<file path="src/rtl/pipe_addsub.sv">
// pipe_addsub: elastic add/subtract pipeline with optional saturation, sticky overflow and result counter
module pipe_addsub #(
  parameter int W = 16,
  parameter int STAGES = 2,
  parameter bit SAT = 1'b0
) (
  input  logic         clk,
  input  logic         rst_n,
  input  logic         in_valid,
  output logic         in_ready,
  input  logic         op,
  input  logic [W-1:0] a,
  input  logic [W-1:0] b,
  output logic         out_valid,
  input  logic         out_ready,
  output logic [W-1:0] y,
  output logic         ovf,
  output logic         ovf_sticky,
  input  logic         ovf_clr,
  output logic [15:0]  res_cnt
);
  logic [STAGES-1:0] v, o, ld;
  logic [W-1:0] d [STAGES];
  logic [W:0] s;
  logic s_ovf, full, xfer;
  logic [W-1:0] r;
  always_comb begin
    s = op ? {a[W-1], a} - {b[W-1], b} : {a[W-1], a} + {b[W-1], b};
    s_ovf = s[W] ^ s[W-1];
    r = (SAT && s_ovf) ? {s[W], {(W-1){~s[W]}}} : s[W-1:0];
  end
  // a stage can load unless it and every stage after it is full while the consumer stalls
  always_comb begin
    full = 1'b1;
    ld = '0;
    for (int i = STAGES - 1; i >= 0; i--) begin
      full = full & v[i];
      ld[i] = out_ready | ~full;
    end
  end
  assign xfer = out_valid & out_ready;
  assign in_ready = ld[0];
  assign out_valid = v[STAGES-1];
  assign y = d[STAGES-1];
  assign ovf = o[STAGES-1];
  always_ff @(posedge clk) begin
    if (!rst_n) begin
      v <= '0;
      o <= '0;
      d <= '{default: '0};
      ovf_sticky <= 1'b0;
      res_cnt <= '0;
    end else begin
      if (ld[0]) begin
        v[0] <= in_valid;
        d[0] <= r;
        o[0] <= s_ovf;
      end
      for (int i = 1; i < STAGES; i++)
        if (ld[i]) begin
          v[i] <= v[i-1];
          d[i] <= d[i-1];
          o[i] <= o[i-1];
        end
      ovf_sticky <= (xfer & ovf) | (ovf_sticky & ~ovf_clr);
      res_cnt <= res_cnt + 16'(xfer);
    end
  end
endmodule

</file>
<file path="config.mk">
export PLATFORM = asap7
export DESIGN_NAME = pipe_addsub
export DESIGN_NICKNAME = d
export VERILOG_FILES = /design/src/rtl/pipe_addsub.sv
export SDC_FILE = /design/constraint.sdc
export NUM_CORES = 1
export LEC_CHECK = 0
export BUFFER_PORTS_ARGS = -buffer_cell BUFx4_ASAP7_75t_R
export CAP_MARGIN = 20
export CORE_ASPECT_RATIO = 0.5
export CORE_MARGIN = 2
export CORE_UTILIZATION = 60
export CORNER = TC
export CTS_BUF_LIST = BUFx16f_ASAP7_75t_R
export DETAILED_ROUTE_END_ITERATION = 6
export PLACE_DENSITY = 0.85
export SETUP_SLACK_MARGIN = 30.0
export SLEW_MARGIN = 20
export SYNTH_ARGS = -nofsm -noshare
export SYNTH_HDL_FRONTEND = slang
export SYNTH_SLANG_ARGS = --single-unit
</file>
<file path="constraint.sdc">
# times in ps, capacitances in fF
create_clock -name clk -period 655 [get_ports clk]
set_input_delay 65.5 -clock clk [delete_from_list [all_inputs] [get_ports clk]]
set_output_delay 65.5 -clock clk [all_outputs]
set_load 1 [all_outputs]
</file>
==> flow_metrics.py, run 1 <==
metrics = {
    "global_route": {
        "grt_start_max_net_pins": 54,
        "globalRouteTotalUtil_pct": 6.75,
        "grt_pass1_wl_um": 1940,
        "grt_pass1_vias": 4097,
        "gr-total-overflow": 0,
    },
    "logic_synthesis": {
        "ys_seq_area_share_pct": 24.1,
        "syn-instance-count": 551,
        "ys_types": 43,
        "yosysTopAreaCell": "DFFHQNx1",
        "synthesis.nets": 590,
        "synth_top_area_share_pct": 24.1,
        "async_flop_share_pct": 0,
        "syn_area_per_cell_sq_um": 0.116,
        "synth_area_leaders": "DFFHQNx1 (24%), OA211x2 (7.3%), XNOR2x2 (7.0%), INVx1 (5.3%), NAND2x1 (5.3%)",
        "ys.flop_type": "DFFHQNx1",
        "syn_area_sq_um": 64.0,
        "synth-seq-cells": 53,
        "synth_warnings": 1,
    },
    "power": {
        "power_density_nw_per_um2": 4380,
        "p_leak_nw": 64.0,
        "switching_power_uw": 87.8,
        "intPower_uw": 223,
        "switching_share_pct": 28.3,
        "ir_drop_mv": 2.15,
        "p_seq_share_pct": 37.0,
        "p_comb_share_pct": 33.1,
        "power_frac_clock_pct": 29.9,
    },
    "clock_tree": {
        "cts-resized-gates": 0,
        "cts_num_sinks": 53,
        "clockRootBuffer": "BUFx16f",
        "ctsHoldBuffers": 0,
        "cts_setup_buffers": 0,
        "cts_buffer_depth": 2,
        "clock_latency_ps": 42,
        "clk_pin_slew_worst_paths_ps": 13,
        "numCtsBuffers": 5,
        "cts_htree_levels": 2,
        "cts_tree": "done",
    },
    "sta": {
        "period_share_pct": 73.2,
        "max_slew_margin_pct": 51.4,
        "slew_viol_final": 0,
        "layout_min_cycle_time_ps": 479,
        "fin_skew_ps": 3.10,
        "max_freq_ghz": 2.09,
        "tightest_slew_ps": 155,
        "rsz0062_at_grt": "no",
        "final_hold_viol_count": 0,
        "setup_tns_ps": 0,
        "finalSetupViolCount": 0,
    },
    "critical_path": {
        "cp-start-kind": "input port",
        "endpoint_kind": "register",
        "worstPathRequired_ps": 690,
        "cp_max_fo": 19,
        "r2r_cells": 9,
        "setup.worst_path.class": "input port to register",
        "critical_path_arrival_ps": 515,
    },
    "route": {
        "postRouteAntennaNets": 0,
        "drt_iter0_markers": 167,
        "wl_m3_um": 475,
        "viasPerCell": 7.36,
        "via_count": 4688,
        "routed-wl-m4_um": 130,
        "drc": 0,
        "wl_um": 1190,
        "wl_m2_um": 544,
        "wire_per_inst_um": 1.87,
        "drt_first_pass_iters": 4,
    },
    "outcome": {
        "outcome": "finished, final reports clean",
    },
    "placement": {
        "port_buffers": 73,
        "gp_congestion": 0.595,
        "dp_cells": 629,
        "hpwl_um": 938,
    },
    "floorplanning": {
        "fp-row-count": 26,
        "pin_count": 74,
        "die_w_um": 18.6,
        "core_sq_um": 102,
        "start_util_pct": 62.8,
        "dieHeight_um": 11.3,
        "dieArea_sq_um": 210,
    },
    "cells_and_area": {
        "diodes": 0,
        "drive_above_1_share_pct": 43.4,
        "finalNonFillerCells": 637,
        "layout.nets": 623,
        "area_growth_pct": 11.0,
    },
    "hold_path": {
        "whs_path_depth": 2,
        "hp-class": "input port to register",
    },
    "run": {
        "drv_cap": 0,
    },
}
-- layout make-up --
cell class / count / area (sq um)
clock inverters: 3 / 0.277
repair buffers: 75 / 7.63
well taps: 52 / 1.52
clock buffers: 5 / 1.60
inverters: 78 / 3.41
multi-input cells: 371 / 41.1
fillers: 544 / 31.0
flip-flops and latches: 53 / 15.5
-- final timing paths --
check,startpoint,to,slack (ps)
worst max-delay path,b[3],o[0],176
worst min-delay path,in_valid,v[0],55
worst max register to register,v[1],res_cnt[14],217
worst min register to register,res_cnt[3],res_cnt[3],69
-- cells in the final DEF (no fill, tap or decap), types with 4 or more instances in the layout --
cell and n:
OAI21x1 10, AND4x1 13, OA21x2 22, AND2x2 27
XOR2x2 11, OR3x1 23, MAJx2 5, OR5x1 9
AOI21x1 4, OR2x2 27, AND5x1 5, AND3x1 24
AO221x1 5, OR4x1 18, INVx1 78, AO21x1 12
OA211x2 40, DFFHQNx1 53, BUFx16f 5, XNOR2x2 28
NOR2x1 18, NAND2x1 39, BUFx4 73, NOR3x1 6
-- logic make-up (layout without fill, tap and decap cells) --
| kind of cell | count (synthesis) | count (layout) | share of synthesized area, % |
|---|---|---|---|
| xor+xnor | 40 | 40 | 10.0 |
| buf+inv | 127 | 161 | 11.6 |
| compound gates | 115 | 115 | 22.0 |
| fa+ha+maj | 6 | 6 | 1.34 |
| simple gates | 210 | 210 | 30.8 |
| flops | 53 | 53 | 24.1 |
-- sequential cells by signal, indices dropped and copies added (netlist names) --
| name | cells |
|---|---|
| v | 2 |
| d | 16 |
| ovf_sticky | 1 |
| o | 2 |
| y | 16 |
| res_cnt | 16 |
-- metal layers --
| layer | vias to the layer above | part of all wire, % | GRT usage [%] |
|---|---|---|---|
| M1 | 1944 | - | - |
| M2 | 2432 | 46 | 17.8 |
| M3 | 268 | 40 | 11.1 |
| M4 | 44 | 11 | 2.33 |
| M5 | 0 | 3.5 | 1.61 |
| M6 | 0 | 0 | 0 |
| M7 | - | 0 | 0 |
-- worst max-delay path, cell delays in order --
cell,delay (ps)
BUFx4,28
OR4x1,96
OR4x1,55
AND5x1,27
OR4x1,46
MAJx2,31
OA211x2,31
AO21x2,32
OA211x2,37
AO221x1,29
OA211x2,35
-- synthesized netlist by cell type (all sizes together), types with 6 or more instances --
cell type,instances
AND3,24
BUF,49
AND2,27
XOR2,11
OR5,9
NAND2,39
NOR3,6
OR2,27
INV,78
DFFHQN,53
OA21,22
OR4,18
AO21,13
OA211,40
NOR2,18
OR3,23
AND4,13
XNOR2,29
OAI21,10
-- through the flow --
step                      setup WS (ps)  hold slack [ps]  power [mW]  util (%)  area [sq um]
final                               176             55.4       0.311      69.6          71.0
after global routing                165             55.2       0.320      69.6          71.0
after CTS                           178             55.2       0.312      69.6          71.0
after detailed placement            132             69.0       0.220      67.8          69.1
after global placement              136             68.1       0.219      67.8          69.1
after floorplan                     169             66.5       0.204         -          64.0
-- power by group through the flow --
stage	Clock, mW	Combinational (mW)	Sequential, mW
2_1_floorplan	0	0.0872	0.117
3_3_place_gp	0	0.102	0.117
3_5_place_dp	0	0.103	0.117
4_1_cts	0.0940	0.103	0.115
5_1_grt	0.0972	0.108	0.115
6_report	0.0930	0.103	0.115
Power figures use the tool's default switching activity.
==> run 2: changes to the inputs <==
CORE_UTILIZATION = 53   (was 60)
PLACE_DENSITY = 0.79   (was 0.85)
clock period = 400 ps   (was 655 ps; I/O delays follow)
==> run 2 against run 1 <==
Against the previous run:
- first-iteration DRC count decreased by 2.4%
- cell count increased by 15%
- die area increased by 9.4%
- setup slack got worse by 160 ps
- cell area increased by 14%
- register-to-register slack got worse by 180 ps
- clock skew about the same
- wire length increased by 8.2%
- worst hold slack got worse by 26 ps
- sequential share of layout area decreased by 2.6 points
- largest cell class unchanged
==> flow_metrics.py, run 2 (synthesis gave the netlist of run 1 again) <==
metrics = {
    "critical_path": {
        "r2r_cells": 9,
        "cp_max_fo": 7,
        "cp-start-kind": "input port",
        "setup.worst_path.class": "input port to register",
        "endpoint_kind": "register",
        "r2r-end": "res_cnt[14]",
        "regToRegSetupSlack_ps": 35,
        "worstPathRequired_ps": 435,
        "r2r_start": "res_cnt[0]",
        "critical_path_arrival_ps": 415,
    },
    "power": {
        "ir_drop_mv": 3.74,
        "power_density_nw_per_um2": 7060,
        "p_leak_nw": 78.8,
    },
    "sta": {
        "max_slew_margin_pct": 54.1,
        "setup_ws_ps": 20.1,
        "layout_min_cycle_time_ps": 380,
        "finalSetupViolCount": 0,
        "max_freq_ghz": 2.63,
        "tightest_slew_ps": 147,
        "rsz0062_at_grt": "yes",
        "slew_viol_final": 0,
        "worst_hold_slack_ps": 29.7,
        "period_share_pct": 95.0,
        "fin_skew_ps": 3.06,
        "final_hold_viol_count": 0,
    },
    "floorplanning": {
        "fp-row-count": 28,
        "core_sq_um": 117,
        "dieHeight_um": 11.8,
        "dieArea_sq_um": 230,
        "die_w_um": 19.5,
        "start_util_pct": 54.8,
        "pin_count": 74,
    },
    "outcome": {
        "outcome": "finished, final reports clean",
    },
    "global_route": {
        "grt_pass1_wl_um": 2110,
        "gr-total-overflow": 0,
        "grt_pass1_vias": 4555,
        "grt_start_max_net_pins": 54,
        "globalRouteTotalUtil_pct": 6.64,
    },
    "clock_tree": {
        "clockRootBuffer": "BUFx16f",
        "numCtsBuffers": 5,
        "cts_buffer_depth": 2,
        "clock_latency_ps": 41,
        "cts_num_sinks": 53,
        "clk_pin_slew_worst_paths_ps": 14,
        "cts_htree_levels": 2,
        "ctsHoldBuffers": 0,
        "cts_tree": "done",
    },
    "route": {
        "drt_iter0_markers": 163,
        "postRouteAntennaNets": 0,
        "drc": 0,
        "wl_m3_um": 560,
        "viasPerCell": 6.95,
        "routed-wl-m4_um": 111,
        "wl_um": 1290,
        "drt_first_pass_iters": 4,
        "wl_m2_um": 579,
        "wire_per_inst_um": 1.76,
        "via_count": 5094,
    },
    "hold_path": {
        "hp-class": "input port to register",
        "hp-start": "in_valid",
        "hold-path-endpoint": "v[0]",
        "whs_path_depth": 2,
    },
    "placement": {
        "hpwl_um": 1040,
        "pre_cts_slack_ps": -40.1,
        "placed_cell_area_sq_um": 76.6,
        "gp_congestion": 0.588,
        "port_buffers": 73,
        "dp_cells": 712,
    },
    "cells_and_area": {
        "multiInputGateArea_sq_um": 41.3,
        "final_common_cell": "BUFx3",
        "regArea_sq_um": 15.5,
        "finalNonFillerCells": 733,
        "mostFrequentLayoutCells": "BUFx3 (86), INVx1 (78), BUFx4 (66)",
        "layout.nets": 715,
        "fin_area_sq_um": 80.9,
        "area_growth_pct": 26.3,
        "fill_cells": 623,
        "drive_above_1_share_pct": 51.4,
        "diodes": 0,
    },
    "run": {
        "drv_cap": 0,
    },
}
==> run 2: cell count changes in the layout (fill, tap and decap cells not counted), sizes merged <==
| cell | before | now |
|---|---|---|
| BUF | 80 | 174 |
| INV | 81 | 79 |
==> run 2: through the flow <==
| step | util, % | TNS, ps | total power, mW |
|---|---|---|---|
| 2_1_floorplan | - | -82.7 | 0.338 |
| 3_3_place_gp | 65.6 | -174 | 0.385 |
| 3_5_place_dp | 65.6 | -188 | 0.388 |
| 4_1_cts | 68.4 | 0 | 0.569 |
| 5_1_grt | 69.3 | 0 | 0.587 |
| 6_report | 69.3 | 0 | 0.571 |
==> run 2: layer usage <==
layer	global-route usage (%)	share of wire, %	vias up
M7	0	0	-
M6	0	0	0
M5	1.52	2.9	0
M4	1.39	8.6	41
M3	12.2	43	279
M2	17.0	45	2645
M1	-	-	2129
==> run 2: cell type report <==
type / count / share of cell area [%]
timing repair buffer: 167 / 20.7
sequential: 53 / 19.1
clock inverter: 1 / 0.0541
inverter: 78 / 4.35
clock buffer: 7 / 2.78
tap: 56 / 2.02
multi-input combinational: 371 / 51.0
==> run 2: power breakdown <==
group          switching (mW)  internal, mW
logic                  0.0822         0.121
clock network          0.0591         0.121
registers             0.00734         0.181
total                   0.149         0.423
==> run 2: critical path: stages <==
cell     delay, ps
BUFx12f         13
OR4x1           44
BUFx3           31
OR3x1           35
AND5x1          24
OR5x1           55
AO222x2         48
OR4x1           41
AOI22x1         18
BUFx3           21
NAND2x1          7
OA211x2         33
==> run 2: worst max path at each step <==
stage	from	end	slack, ps
6_report	b[5]	o[0]	20
5_1_grt	b[5]	o[0]	16
4_1_cts	b[6]	o[0]	22
3_5_place_dp	b[6]	o[0]	-40
3_3_place_gp	b[5]	o[0]	-38
2_1_floorplan	b[2]	o[0]	-34
==> run 2: timing repair <==
| item | 4_1_cts | 5_1_grt |
|---|---|---|
| endpoints found under the setup margin | 7 | 7 |
| gates cloned | 2 | 0 |
| pin swaps | 22 | 30 |
| setup buffers | 4 | 7 |
| gates resized for setup | 13 | 7 |
